[src/rtl/tdm_slot_arbiter.sv]
// -----------------------------------------------------------------------------
// tdm_slot_arbiter
//
// Time-division slot arbiter driven by a one-hot ring-counter phase vector.
// Channel i may hand over one data word only while phase[i] is the single
// active bit. Accepted words pass through one registered valid/ready output
// stage that sustains one word per cycle. The block also watches the phase
// vector for one-hot violations and for broken rotation, and counts
// completed ring revolutions.
//
// Parameters:
//   N  number of channels / ring width (N >= 2)
//   W  data width per channel
//   F  frame counter width
//
// Ports:
//   clk         system clock, rising edge
//   rst         asynchronous active-high reset
//   phase       one-hot slot vector, rotates left each cycle (bit N-1 -> bit 0)
//   in_valid    per-channel request valid
//   in_data     channel i data at bits [i*W +: W]
//   in_ready    per-channel grant (combinational)
//   out_valid   output word valid
//   out_ready   downstream ready
//   out_data    granted word
//   out_chan    channel index that supplied out_data
//   frame_cnt   completed ring revolutions, wraps
//   err_onehot  sticky: phase was not one-hot
//   err_seq     sticky: phase did not follow the rotation
//   clr_err     synchronous clear of both sticky errors
// -----------------------------------------------------------------------------
module tdm_slot_arbiter #(
  parameter int N = 4,
  parameter int W = 8,
  parameter int F = 8
) (
  input  logic                 clk,
  input  logic                 rst,
  input  logic [N-1:0]         phase,
  input  logic [N-1:0]         in_valid,
  input  logic [N*W-1:0]       in_data,
  output logic [N-1:0]         in_ready,
  output logic                 out_valid,
  input  logic                 out_ready,
  output logic [W-1:0]         out_data,
  output logic [$clog2(N)-1:0] out_chan,
  output logic [F-1:0]         frame_cnt,
  output logic                 err_onehot,
  output logic                 err_seq,
  input  logic                 clr_err
);

  localparam int CW = $clog2(N);

  logic          phase_ok;
  logic          space;
  logic          xfer;
  logic          seq_bad;
  logic          wrap;
  logic [N-1:0]  prev_phase;
  logic [N-1:0]  expected;
  logic          prev_vld;
  logic [CW-1:0] sel;

  // Exactly one bit set: non-zero and clearing the lowest set bit leaves zero.
  assign phase_ok = (phase != '0) && ((phase & (phase - N'(1))) == '0);

  // The output register can take a word if it is empty or draining now.
  assign space    = ~out_valid | out_ready;
  assign in_ready = (phase_ok && space) ? phase : '0;

  // in_ready is one-hot or zero, so at most one channel can transfer.
  assign xfer     = |(in_valid & in_ready);

  // NOTE: sel gets a default before the loop so no latch is inferred.
  always_comb begin
    sel = '0;
    for (int i = 0; i < N; i++) begin
      if (phase[i]) sel = CW'(i);
    end
  end

  assign expected = {prev_phase[N-2:0], prev_phase[N-1]};
  assign seq_bad  = prev_vld && (phase != expected);
  // A revolution completes when the top slot hands back to slot 0.
  assign wrap     = prev_vld && prev_phase[N-1] && phase[0] && phase_ok;

  // NOTE: all state updates use non-blocking assignments so every register
  // samples the values from before the edge.
  always_ff @(posedge clk or posedge rst) begin
    if (rst) begin
      out_valid  <= 1'b0;
      out_data   <= '0;
      out_chan   <= '0;
      frame_cnt  <= '0;
      err_onehot <= 1'b0;
      err_seq    <= 1'b0;
      prev_phase <= '0;
      prev_vld   <= 1'b0;
    end else begin
      // A new word overwrites a word being popped in the same cycle.
      if (xfer) begin
        out_valid <= 1'b1;
        out_data  <= in_data[sel*W +: W];
        out_chan  <= sel;
      end else if (out_valid && out_ready) begin
        out_valid <= 1'b0;
      end

      prev_phase <= phase;
      prev_vld   <= 1'b1;

      if (wrap) frame_cnt <= frame_cnt + F'(1);

      // Setting an error takes priority over clearing it.
      if (!phase_ok)    err_onehot <= 1'b1;
      else if (clr_err) err_onehot <= 1'b0;

      if (seq_bad)      err_seq <= 1'b1;
      else if (clr_err) err_seq <= 1'b0;
    end
  end

endmodule

[config.mk]
export PLATFORM = asap7
export DESIGN_NAME = tdm_slot_arbiter
export DESIGN_NICKNAME = d
export VERILOG_FILES = /design/src/rtl/tdm_slot_arbiter.sv
export SDC_FILE = /design/constraint.sdc
export NUM_CORES = 1
export LEC_CHECK = 0
export BUFFER_PORTS_ARGS = -buffer_cell BUFx4_ASAP7_75t_R
export CORE_ASPECT_RATIO = 0.6
export CORE_MARGIN = 1.5
export CORE_UTILIZATION = 50
export CORNER = TC
export DETAILED_ROUTE_END_ITERATION = 12
export GPL_ROUTABILITY_DRIVEN = 1
export GPL_TIMING_DRIVEN = 0
export PLACE_DENSITY = 0.82
export SYNTH_ARGS = -nofsm -noshare
export SYNTH_HDL_FRONTEND = slang
export SYNTH_SLANG_ARGS = --single-unit
[constraint.sdc]
# times in ps, capacitances in fF
create_clock -name clk -period 440 [get_ports clk]
set_input_delay 66 -clock clk [delete_from_list [all_inputs] [get_ports clk]]
set_output_delay 66 -clock clk [all_outputs]
set_load 3 [all_outputs]
==> results of run 1 <==
## kinds of logic after synthesis
group	Yosys count	share of synthesized area [%]
compound gates	39	22.1
xor+xnor	11	8.41
buf+inv	32	8.41
flops	26	45.8
other cells	1	0.203
simple gates	36	15.1
## cell usage after synthesis, drive strengths merged (4+ instances only)
cell type and count:
NAND2 10, OR3 4, OA21 10, AND2 12, XNOR2 6, INV 26
OA222 8, OAI21 4, DFFASRHQN 26, XOR2 5, BUF 6, AO21 9
## report_power, final
| part | total [mW] | internal [mW] | leakage [nW] | switching (mW) |
|---|---|---|---|---|
| clock network | 0.0354 | 0.0147 | 0.443 | 0.0207 |
| registers | 0.0831 | 0.0746 | 4.70 | 0.00853 |
| logic | 0.0879 | 0.0496 | 19.5 | 0.0383 |
| total | 0.206 | 0.139 | 24.6 | 0.0675 |
## through the flow
step           util, %  power (mW)  cell area [µm²]  std cells
6_report          75.8       0.206             31.0        279
3_5_place_dp      74.8       0.174             30.6        275
5_1_grt           75.8       0.213             31.0        279
2_1_floorplan        -       0.137             22.6        171
4_1_cts           75.8       0.208             31.0        279
3_3_place_gp      74.8       0.173             30.6        275
## final timing paths
path / from / to / slack [ps]
max in group asynchronous: rst / out_chan[1]$_DFFE_PP0P_ / 331
setup / recovery: phase[3] / in_ready[2] / 81
min in group asynchronous: rst / frame_cnt[5]$_DFFE_PP0P_ / 72
setup reg to reg: out_valid$_DFFE_PP0P_ / out_data[3]$_DFFE_PP0P_ / 188
hold / removal: phase[2] / prev_phase[2]$_DFF_PP0_ / 16
hold reg to reg: err_onehot$_DFFE_PP0P_ / err_onehot$_DFFE_PP0P_ / 55
## placed cells by master (no fill, tap or decap)
| cell | n |
|---|---|
| AND4x1 | 2 |
| XOR2x2 | 5 |
| XNOR2x2 | 3 |
| AO21x1 | 9 |
| AND2x2 | 12 |
| INVx1 | 26 |
| BUFx3 | 1 |
| OAI21x1 | 4 |
| BUFx4 | 68 |
| AO22x1 | 2 |
| DFFASRHQNx1 | 26 |
| OAI22x1 | 2 |
| XNOR2x1 | 3 |
| OR2x2 | 3 |
| BUFx2 | 5 |
| OA21x2 | 10 |
| AND3x1 | 2 |
| OR3x1 | 4 |
| AOI211x1 | 1 |
| AOI21x1 | 2 |
| BUFx6f | 3 |
| OA222x2 | 8 |
| OR4x1 | 2 |
| OA211x2 | 1 |
| BUFx8 | 1 |
| OR5x1 | 1 |
| NAND2x1 | 10 |
| TIEHIx1 | 27 |
## per-layer routing
layer | GRT usage [%] | vias to the layer above
M1 | - | 653
M2 | 13.8 | 912
M3 | 13.3 | 135
M4 | 3.11 | 48
M5 | 3.23 | 0
M6 | 0 | 0
M7 | 0 | -
## registers in the layout, indices dropped and copies added (netlist names)
register and cells:
err_onehot 1, err_seq 1, frame_cnt 8, out_chan 2, out_data 8, out_valid 1, prev_phase 4, prev_vld 1
## layout make-up
class                      count  area, µm²
inverter                      26       1.14
tie                           27       1.18
clock buffer                   4      0.394
fill                         212       9.91
buffer                         6      0.671
timing repair buffer          68       6.94
multi-input combinational     86       9.80
tap                           36       1.05
sequential                    26       9.86
==> flow_summary.yaml, run 1 <==
sta:
  finClkSkew_ps: 5.68
  setup_ws_ps: 81.3
  maxSlewHeadroom_pct: 31.0
  fin_crit_sh_pct: 81.5
  hold_slack_ps: 15.5
  worstMarginPinSlew_ps: 221
  setup_viol: 0
  hold_viol_final: 0
  post-route-min-period_ps: 359
  rsz0062_at_grt: "false"
  finalSetupTns_ps: 0
  slew_violations: 0
  max_freq_mhz: 2790
final_layout:
  insertedDiodeCount: 0
  drive_above_1_share_pct: 49.4
  syn_to_final_growth_pct: 44.3
  fin_nets: 288
clocking:
  ctsHtreeMaxLevel: 1
  clk_pin_slew_worst_paths_ps: 45
  clk_latency_ps: 51
  cts_tree: "built"
  cts_root_buf: "BUFx2"
  cts_setup_buffers: 0
  clk_path_buf_depth: 2
  cts_buffers: 3
  cts_hold_buf: 0
  clkSinkCount: 26
  cts_resized: 0
worst_setup_path:
  cpPeakStageDelay_ps: 55
  crit_cells: 7
  cp_data_required_time_ps: 374
  rr_worst_depth: 5
  critPathCaptureType: "output port"
  crit_chain: "BUFx4 -> BUFx6f -> INVx1 -> AND4x1 -> OA21x2 -> AND2x2 -> BUFx4"
  cp_common_cell: "BUFx4"
  startpoint_type: "input pin"
  critPathArrivalTime_ps: 293
  cp_num_buf_inv: 4
  crit_family: "buffers and inverters"
  path_class: "input pin to output port"
  cp_slowest_cell: "AND4x1"
  crit_fanout: 10
drt:
  drt-total-wl_um: 510
  ant_nets: 0
  highest_layer: "M5"
  wl_m2_um: 172
  vias: 1748
  wire_per_inst_um: 1.83
  route.m3.wl_um: 232
  first_iter_violations: 38
  drcViolationCount: 0
  m4_length_um: 57
  firstDrtPassIters: 3
  drt-vias-per-instance: 6.27
synth:
  synth-async-reset-ratio_pct: 100
  ys_seq_area_share_pct: 45.8
  avgSynthCellArea_um2: 0.148
  yosys.area.top_type_share_pct: 45.8
  synth-seq-cells: 26
  yosys.area.top_type: "DFFASRHQNx1"
  ys_warn_count: 1
  synth_cells: 145
  synthDistinctLibCells: 26
  ys.flop_type: "DFFASRHQNx1"
  syn_area_um2: 21.5
  synthTopCellsByArea: "DFFASRHQNx1 46%, OA222x2 6.5%, INVx1 5.3%"
floorplan:
  rows: 18
  die_h_um: 8.08
  initial_core_util_pct: 52.5
  core_um2: 40.9
  die_area_um2: 92.6
  die_x_um: 11.5
  top_level_ports: 69
placement:
  portBuffers: 68
  post-place-ws_ps: 85.1
  place.gp.congestion: 0.547
  hpwlAfterDp_um: 423
power:
  power_density_mw_per_mm2: 6650
  power_leakage_nw: 24.6
  ir_drop_uv: 1880
global_routing:
  grt_pass1_wl_um: 827
  grt_use_total_pct: 6.80
  grt_pass1_vias: 1708
  grt.overflow.total: 0
  grt_max_degree: 27
run:
  maxCapViolCount: 0
min_path:
  hp-class: "input pin to register"
  min_path_cells: 1
status:
  status: "finished clean"
(Power assumes the default switching activity.)
==> inputs of run 2 (changes only) <==
- ABC_AREA: default -> 1
- PLACE_DENSITY: 0.82 -> 0.8
- clock period: 440 -> 371 ps (I/O delays scaled with it)
==> run 2 against run 1 <==
  * Final cell count grew 13%
  * Wire length rose by 3.7%
  * Hold slack got worse by 7.2 ps
  * Clock skew shrank 1.4 ps
  * Design area increased by 13%
  * Synthesized cell count increased by 22%
  * Global-route usage shrank 0.14 points
  * Via count increased by 9.5%
  * Critical path type unchanged
  * Largest power group unchanged
  * Highest routed layer unchanged
==> flow_summary.yaml, run 2 <==
status:
  status: "finished clean"
clocking:
  ctsHtreeMaxLevel: 1
  clkSinkCount: 26
  clk_latency_ps: 49
  cts_hold_buf: 0
  clk_pin_slew_worst_paths_ps: 40
  cts_tree: "built"
  cts_setup_buffers: 0
  clk_path_buf_depth: 2
  cts_resized: 0
  cts_buffers: 3
  cts_root_buf: "BUFx2"
global_routing:
  grt_pass1_wl_um: 893
  grt.overflow.total: 0
  grt_max_degree: 27
  grt_pass1_vias: 1894
  grt_use_total_pct: 6.66
sta:
  setup_viol: 0
  worstMarginPinSlew_ps: 217
  rsz0062_at_grt: "false"
  maxSlewHeadroom_pct: 32.1
  slew_violations: 0
  finalSetupTns_ps: 0
  finClkSkew_ps: 4.27
  max_freq_mhz: 2990
  hold_slack_ps: 8.32
  post-route-min-period_ps: 334
  hold_viol_final: 0
  fin_crit_sh_pct: 90.1
power:
  ir_drop_uv: 3660
  power_leakage_nw: 25.7
  power_density_mw_per_mm2: 8200
final_layout:
  fin_nets: 320
  reg_top3: "frame_cnt (8), out_data (8), prev_phase (4)"
  layout_common_cells: "68 x BUFx4, 34 x INVx1, 27 x TIEHIx1, 26 x DFFASRHQNx1, 17 x OAI22x1"
  final_common_cell: "BUFx4"
  drive_above_1_share_pct: 34.7
  syn_to_final_growth_pct: 37.2
  insertedDiodeCount: 0
  fill_cells: 303
  seqCellArea_um2: 9.86
  multiInputGateArea_um2: 13.5
worst_setup_path:
  path_class: "input pin to output port"
  crit_fanout: 9
  r2r_start: "out_valid$_DFFE_PP0P_"
  startpoint_type: "input pin"
  cp_data_required_time_ps: 315
  critPathCaptureType: "output port"
  reg2reg_setup_slack_ps: 72
  critPathArrivalTime_ps: 278
  crit_path_start: "phase[2]"
floorplan:
  die_x_um: 12.2
  initial_core_util_pct: 51.4
  die_h_um: 8.53
  die_area_um2: 104
  rows: 20
  core_um2: 49.6
  top_level_ports: 69
synth:
  avgSynthCellArea_um2: 0.144
  synth_cells: 177
  yosysMostFrequentCell: "INVx1"
  synth_commonest_cells: "34 x INVx1, 26 x DFFASRHQNx1, 17 x OAI22x1"
  synth-async-reset-ratio_pct: 100
  ys_seq_area_share_pct: 38.7
  synth-seq-cells: 26
  yosys.area.top_type: "DFFASRHQNx1"
  yosys.area.top_type_share_pct: 38.7
  synthTopCellsByArea: "DFFASRHQNx1 39%, OAI22x1 9.7%, XOR2x2 6.9%"
  ys.flop_type: "DFFASRHQNx1"
  ys_warn_count: 1
  synthDistinctLibCells: 24
  syn_area_um2: 25.5
drt:
  m4_length_um: 49
  route.m3.wl_um: 235
  drt-total-wl_um: 529
  firstDrtPassIters: 3
  wire_per_inst_um: 1.68
  first_iter_violations: 19
  vias: 1914
  drcViolationCount: 0
  drt-vias-per-instance: 6.10
  wl_m2_um: 214
  ant_nets: 0
min_path:
  hp-class: "input pin to register"
  hp-start: "phase[2]"
run:
  maxCapViolCount: 0
placement:
  hpwlAfterDp_um: 446
  portBuffers: 68
  place.gp.congestion: 0.523
## run 2: changes by cell type after synthesis, sizes merged, moves of 8 or more
cell | before | now
AND2 | 12 | 1
AOI21 | 2 | 11
INV | 26 | 34
NAND2 | 10 | 18
NAND3 | 0 | 10
NOR2 | 0 | 12
OA21 | 10 | 1
OA222 | 8 | 0
OAI22 | 2 | 17
## run 2: kinds of logic after synthesis
| kind of cell | Yosys count | synth area share [%] |
|---|---|---|
| AO/OA/AOI/OAI | 49 | 23.3 |
| other | 1 | 0.172 |
| buffers and inverters | 40 | 8.19 |
| flip-flops | 26 | 38.7 |
| AND/OR/NAND/NOR | 50 | 22.7 |
| XOR/XNOR | 11 | 6.93 |
## run 2: path summary, 6_finish.rpt
path                                             to  cells after the start
setup / recovery                        in_ready[1]                      7
hold / removal              prev_phase[2]$_DFF_PP0_                      1
setup reg to reg            out_data[2]$_DFFE_PP0P_                      7
hold reg to reg                 err_seq$_DFFE_PP0P_                      1
max in group asynchronous   prev_phase[2]$_DFF_PP0_                      2
min in group asynchronous  frame_cnt[6]$_DFFE_PP0P_                      2
## run 2: metal layers
metal	global-route usage, %	up-vias	share of wire [%]
M1	-	745	-
M2	15.6	996	40
M3	12.3	122	44
M4	2.58	51	9.3
M5	2.19	0	5.5
M6	0	0	0
M7	0	-	0
## run 2: area by class of cell
cell class | instances | share of cell area [%]
flip-flops and latches | 26 | 28.2
repair buffers | 68 | 19.9
plain buffers | 6 | 1.71
multi-input cells | 110 | 38.6
tie cells | 27 | 3.38
well taps | 40 | 3.34
clock buffers | 3 | 0.626
inverters | 34 | 4.26
## run 2: per-stage QoR
step | instances | utilization [%] | power, mW | instance area (µm²) | setup slack, ps
after floorplan | 203 | - | 0.203 | 26.6 | 59.1
after global placement | 311 | 70.0 | 0.259 | 34.7 | 6.26
after detailed placement | 311 | 70.0 | 0.260 | 34.7 | 3.21
after global routing | 314 | 70.5 | 0.298 | 34.9 | 29.0
final | 314 | 70.5 | 0.287 | 34.9 | 36.9
after CTS | 314 | 70.5 | 0.290 | 34.9 | 36.6
## run 2: where the power goes
part	internal [mW]	leakage, nW	switching, mW
Sequential	0.0973	4.56	0.00778
Combinational	0.0710	21.0	0.0795
Clock	0.00851	0.205	0.0224
## run 2: critical path, cell delays in order
cell	delay (ps)
BUFx4	23
BUFx6f	20
NOR2x2	30
XOR2x2	41
NAND3x2	36
NOR2x1	31
BUFx4	37
==> inputs of run 3 (changes only) <==
- CORE_UTILIZATION: 50 -> 51
- PLACE_DENSITY: 0.8 -> 0.81
==> run 3 against run 2 <==
  * Flip-flop and latch count unchanged
  * Largest cell class unchanged
  * Critical path depth unchanged
  * Critical path type unchanged
  * Sequential power about the same
  * Die area decreased by 1.4%
  * Clock power about the same
  * Non-clock buffer count unchanged
  * Highest routed layer unchanged
  * Combinational power about the same
  * Sequential share of layout area about the same
==> flow_summary.yaml, run 3 (synthesis gave the netlist of run 2 again) <==
sta:
  post-route-min-period_ps: 332
  fin_crit_sh_pct: 89.4
  finalSetupTns_ps: 0
  max_freq_mhz: 3010
  slew_violations: 0
  maxSlewHeadroom_pct: 31.7
  rsz0062_at_grt: "false"
  worstMarginPinSlew_ps: 219
  finClkSkew_ps: 4.42
  hold_viol_final: 0
  setup_viol: 0
  hold_slack_ps: 8.52
worst_setup_path:
  cp_data_required_time_ps: 315
  critPathArrivalTime_ps: 276
  critPathCaptureType: "output port"
  cpPeakStageDelay_ps: 41
  cp_num_buf_inv: 3
  cp_slowest_cell: "XOR2x2"
  crit_fanout: 9
  crit_family: "simple AND/OR/NAND/NOR gates"
  path_class: "input pin to output port"
  rr_worst_depth: 7
  worstReg2RegEnd: "out_chan[0]$_DFFE_PP0P_"
  reg2reg_setup_slack_ps: 70
  startpoint_type: "input pin"
  r2r_start: "out_valid$_DFFE_PP0P_"
  cp_common_cell: "BUFx4"
  crit_chain: "BUFx4 -> BUFx6f -> NOR2x2 -> XOR2x2 -> NAND3x2 -> NOR2x1 -> BUFx4"
power:
  ir_drop_uv: 3780
  power_density_mw_per_mm2: 8220
  power_leakage_nw: 25.7
  p_clk_share_pct: 10.8
  p_comb_share_pct: 52.5
  seqPwrFrac_pct: 36.7
  netSwitchingPower_mw: 0.110
  internal-power_mw: 0.177
  sw_frac_of_total_pct: 38.3
clocking:
  cts_resized: 0
  cts_tree: "built"
  cts_buffers: 3
  cts_hold_buf: 0
  ctsHtreeMaxLevel: 1
  clk_path_buf_depth: 2
  cts_root_buf: "BUFx2"
  clkSinkCount: 26
  cts_setup_buffers: 0
  clk_latency_ps: 49
  clk_pin_slew_worst_paths_ps: 39
drt:
  drt-total-wl_um: 515
  drcViolationCount: 0
  vias: 1870
  firstDrtPassIters: 2
  drt-vias-per-instance: 5.99
  ant_nets: 0
  first_iter_violations: 8
  wire_per_inst_um: 1.65
placement:
  hpwlAfterDp_um: 444
  place.gp.congestion: 0.528
  portBuffers: 68
min_path:
  whs_endpoint: "prev_phase[3]$_DFF_PP0_"
  hp-start: "phase[3]"
  hp-class: "input pin to register"
  min_path_cells: 1
run:
  maxCapViolCount: 0
global_routing:
  top_usage_layer: "M2"
  grt_pass1_wl_um: 860
  grt_pass1_vias: 1841
  grtUsagem3_pct: 10.8
  grt_use_total_pct: 6.36
  grt.overflow.total: 0
  grt_max_degree: 27
  grt_util_m2_pct: 15.5
  grtUsagem4_pct: 2.75
final_layout:
  final_common_cell: "BUFx4"
  layout_common_cells: "68 x BUFx4, 34 x INVx1, 27 x TIEHIx1, 26 x DFFASRHQNx1, 17 x OAI22x1"
  syn_to_final_growth_pct: 36.9
  drive_above_1_share_pct: 34.7
  fill_cells: 275
  fin_nets: 320
  final_util_pct: 74.9
  insertedDiodeCount: 0
  reg_top3: "frame_cnt (8), out_data (8), prev_phase (4)"
floorplan:
  initial_core_util_pct: 54.7
  top_level_ports: 69
  rows: 19
  die_area_um2: 103
  die_x_um: 12.1
  die_h_um: 8.47
  core_um2: 46.5
status:
  status: "finished clean"
## run 3: power by group through the flow
stage	clock [mW]	combinational [mW]	sequential, mW
after detailed placement	0	0.152	0.108
after global placement	0	0.151	0.108
after global routing	0.0331	0.158	0.106
after floorplan	0	0.0959	0.107
after CTS	0.0314	0.152	0.105
final	0.0308	0.151	0.105
## run 3: metal layers
layer | wire, µm | part of all wire (%)
M2 | 213 | 41
M3 | 205 | 40
M4 | 59 | 11
M5 | 36 | 7.0
M6 | 0 | 0
M7 | 0 | 0
## run 3: through the flow
step / setup WS (ps) / std cells / power (mW) / area (µm²)
6_report: 39.2 / 312 / 0.287 / 34.9
4_1_cts: 38.1 / 312 / 0.289 / 34.9
3_3_place_gp: 8.41 / 309 / 0.259 / 34.7
3_5_place_dp: 6.39 / 309 / 0.260 / 34.7
2_1_floorplan: 59.1 / 203 / 0.203 / 26.6
5_1_grt: 27.7 / 312 / 0.297 / 34.9
## run 3: final cells by class
cell class	instances	area [µm²]	share of cell area, %
multi-input cells	110	13.5	38.7
flip-flops and latches	26	9.86	28.3
repair buffers	68	6.94	19.9
inverters	34	1.49	4.26
tie cells	27	1.18	3.39
well taps	38	1.11	3.18
plain buffers	6	0.598	1.71
clock buffers	3	0.219	0.627
## run 3: worst reg2reg max path, stage by stage, from the launching register on
cell         delay [ps]
DFFASRHQNx1          71
NOR2x1               20
INVx1                17
NAND3x2              40
NOR3x1               29
NOR2x1               64
NAND3x1              26
NAND2x1              16
## run 3: worst max path at each step
stage / endpoint / start / cells after the start
after floorplan: out_chan[0]$_DFFE_PP0P_ / phase[2] / 8
after global placement: out_data[5]$_DFFE_PP0P_ / phase[2] / 9
after detailed placement: out_chan[0]$_DFFE_PP0P_ / phase[2] / 9
after CTS: in_ready[1] / phase[2] / 7
after global routing: in_ready[1] / phase[2] / 7
final: in_ready[1] / phase[2] / 7
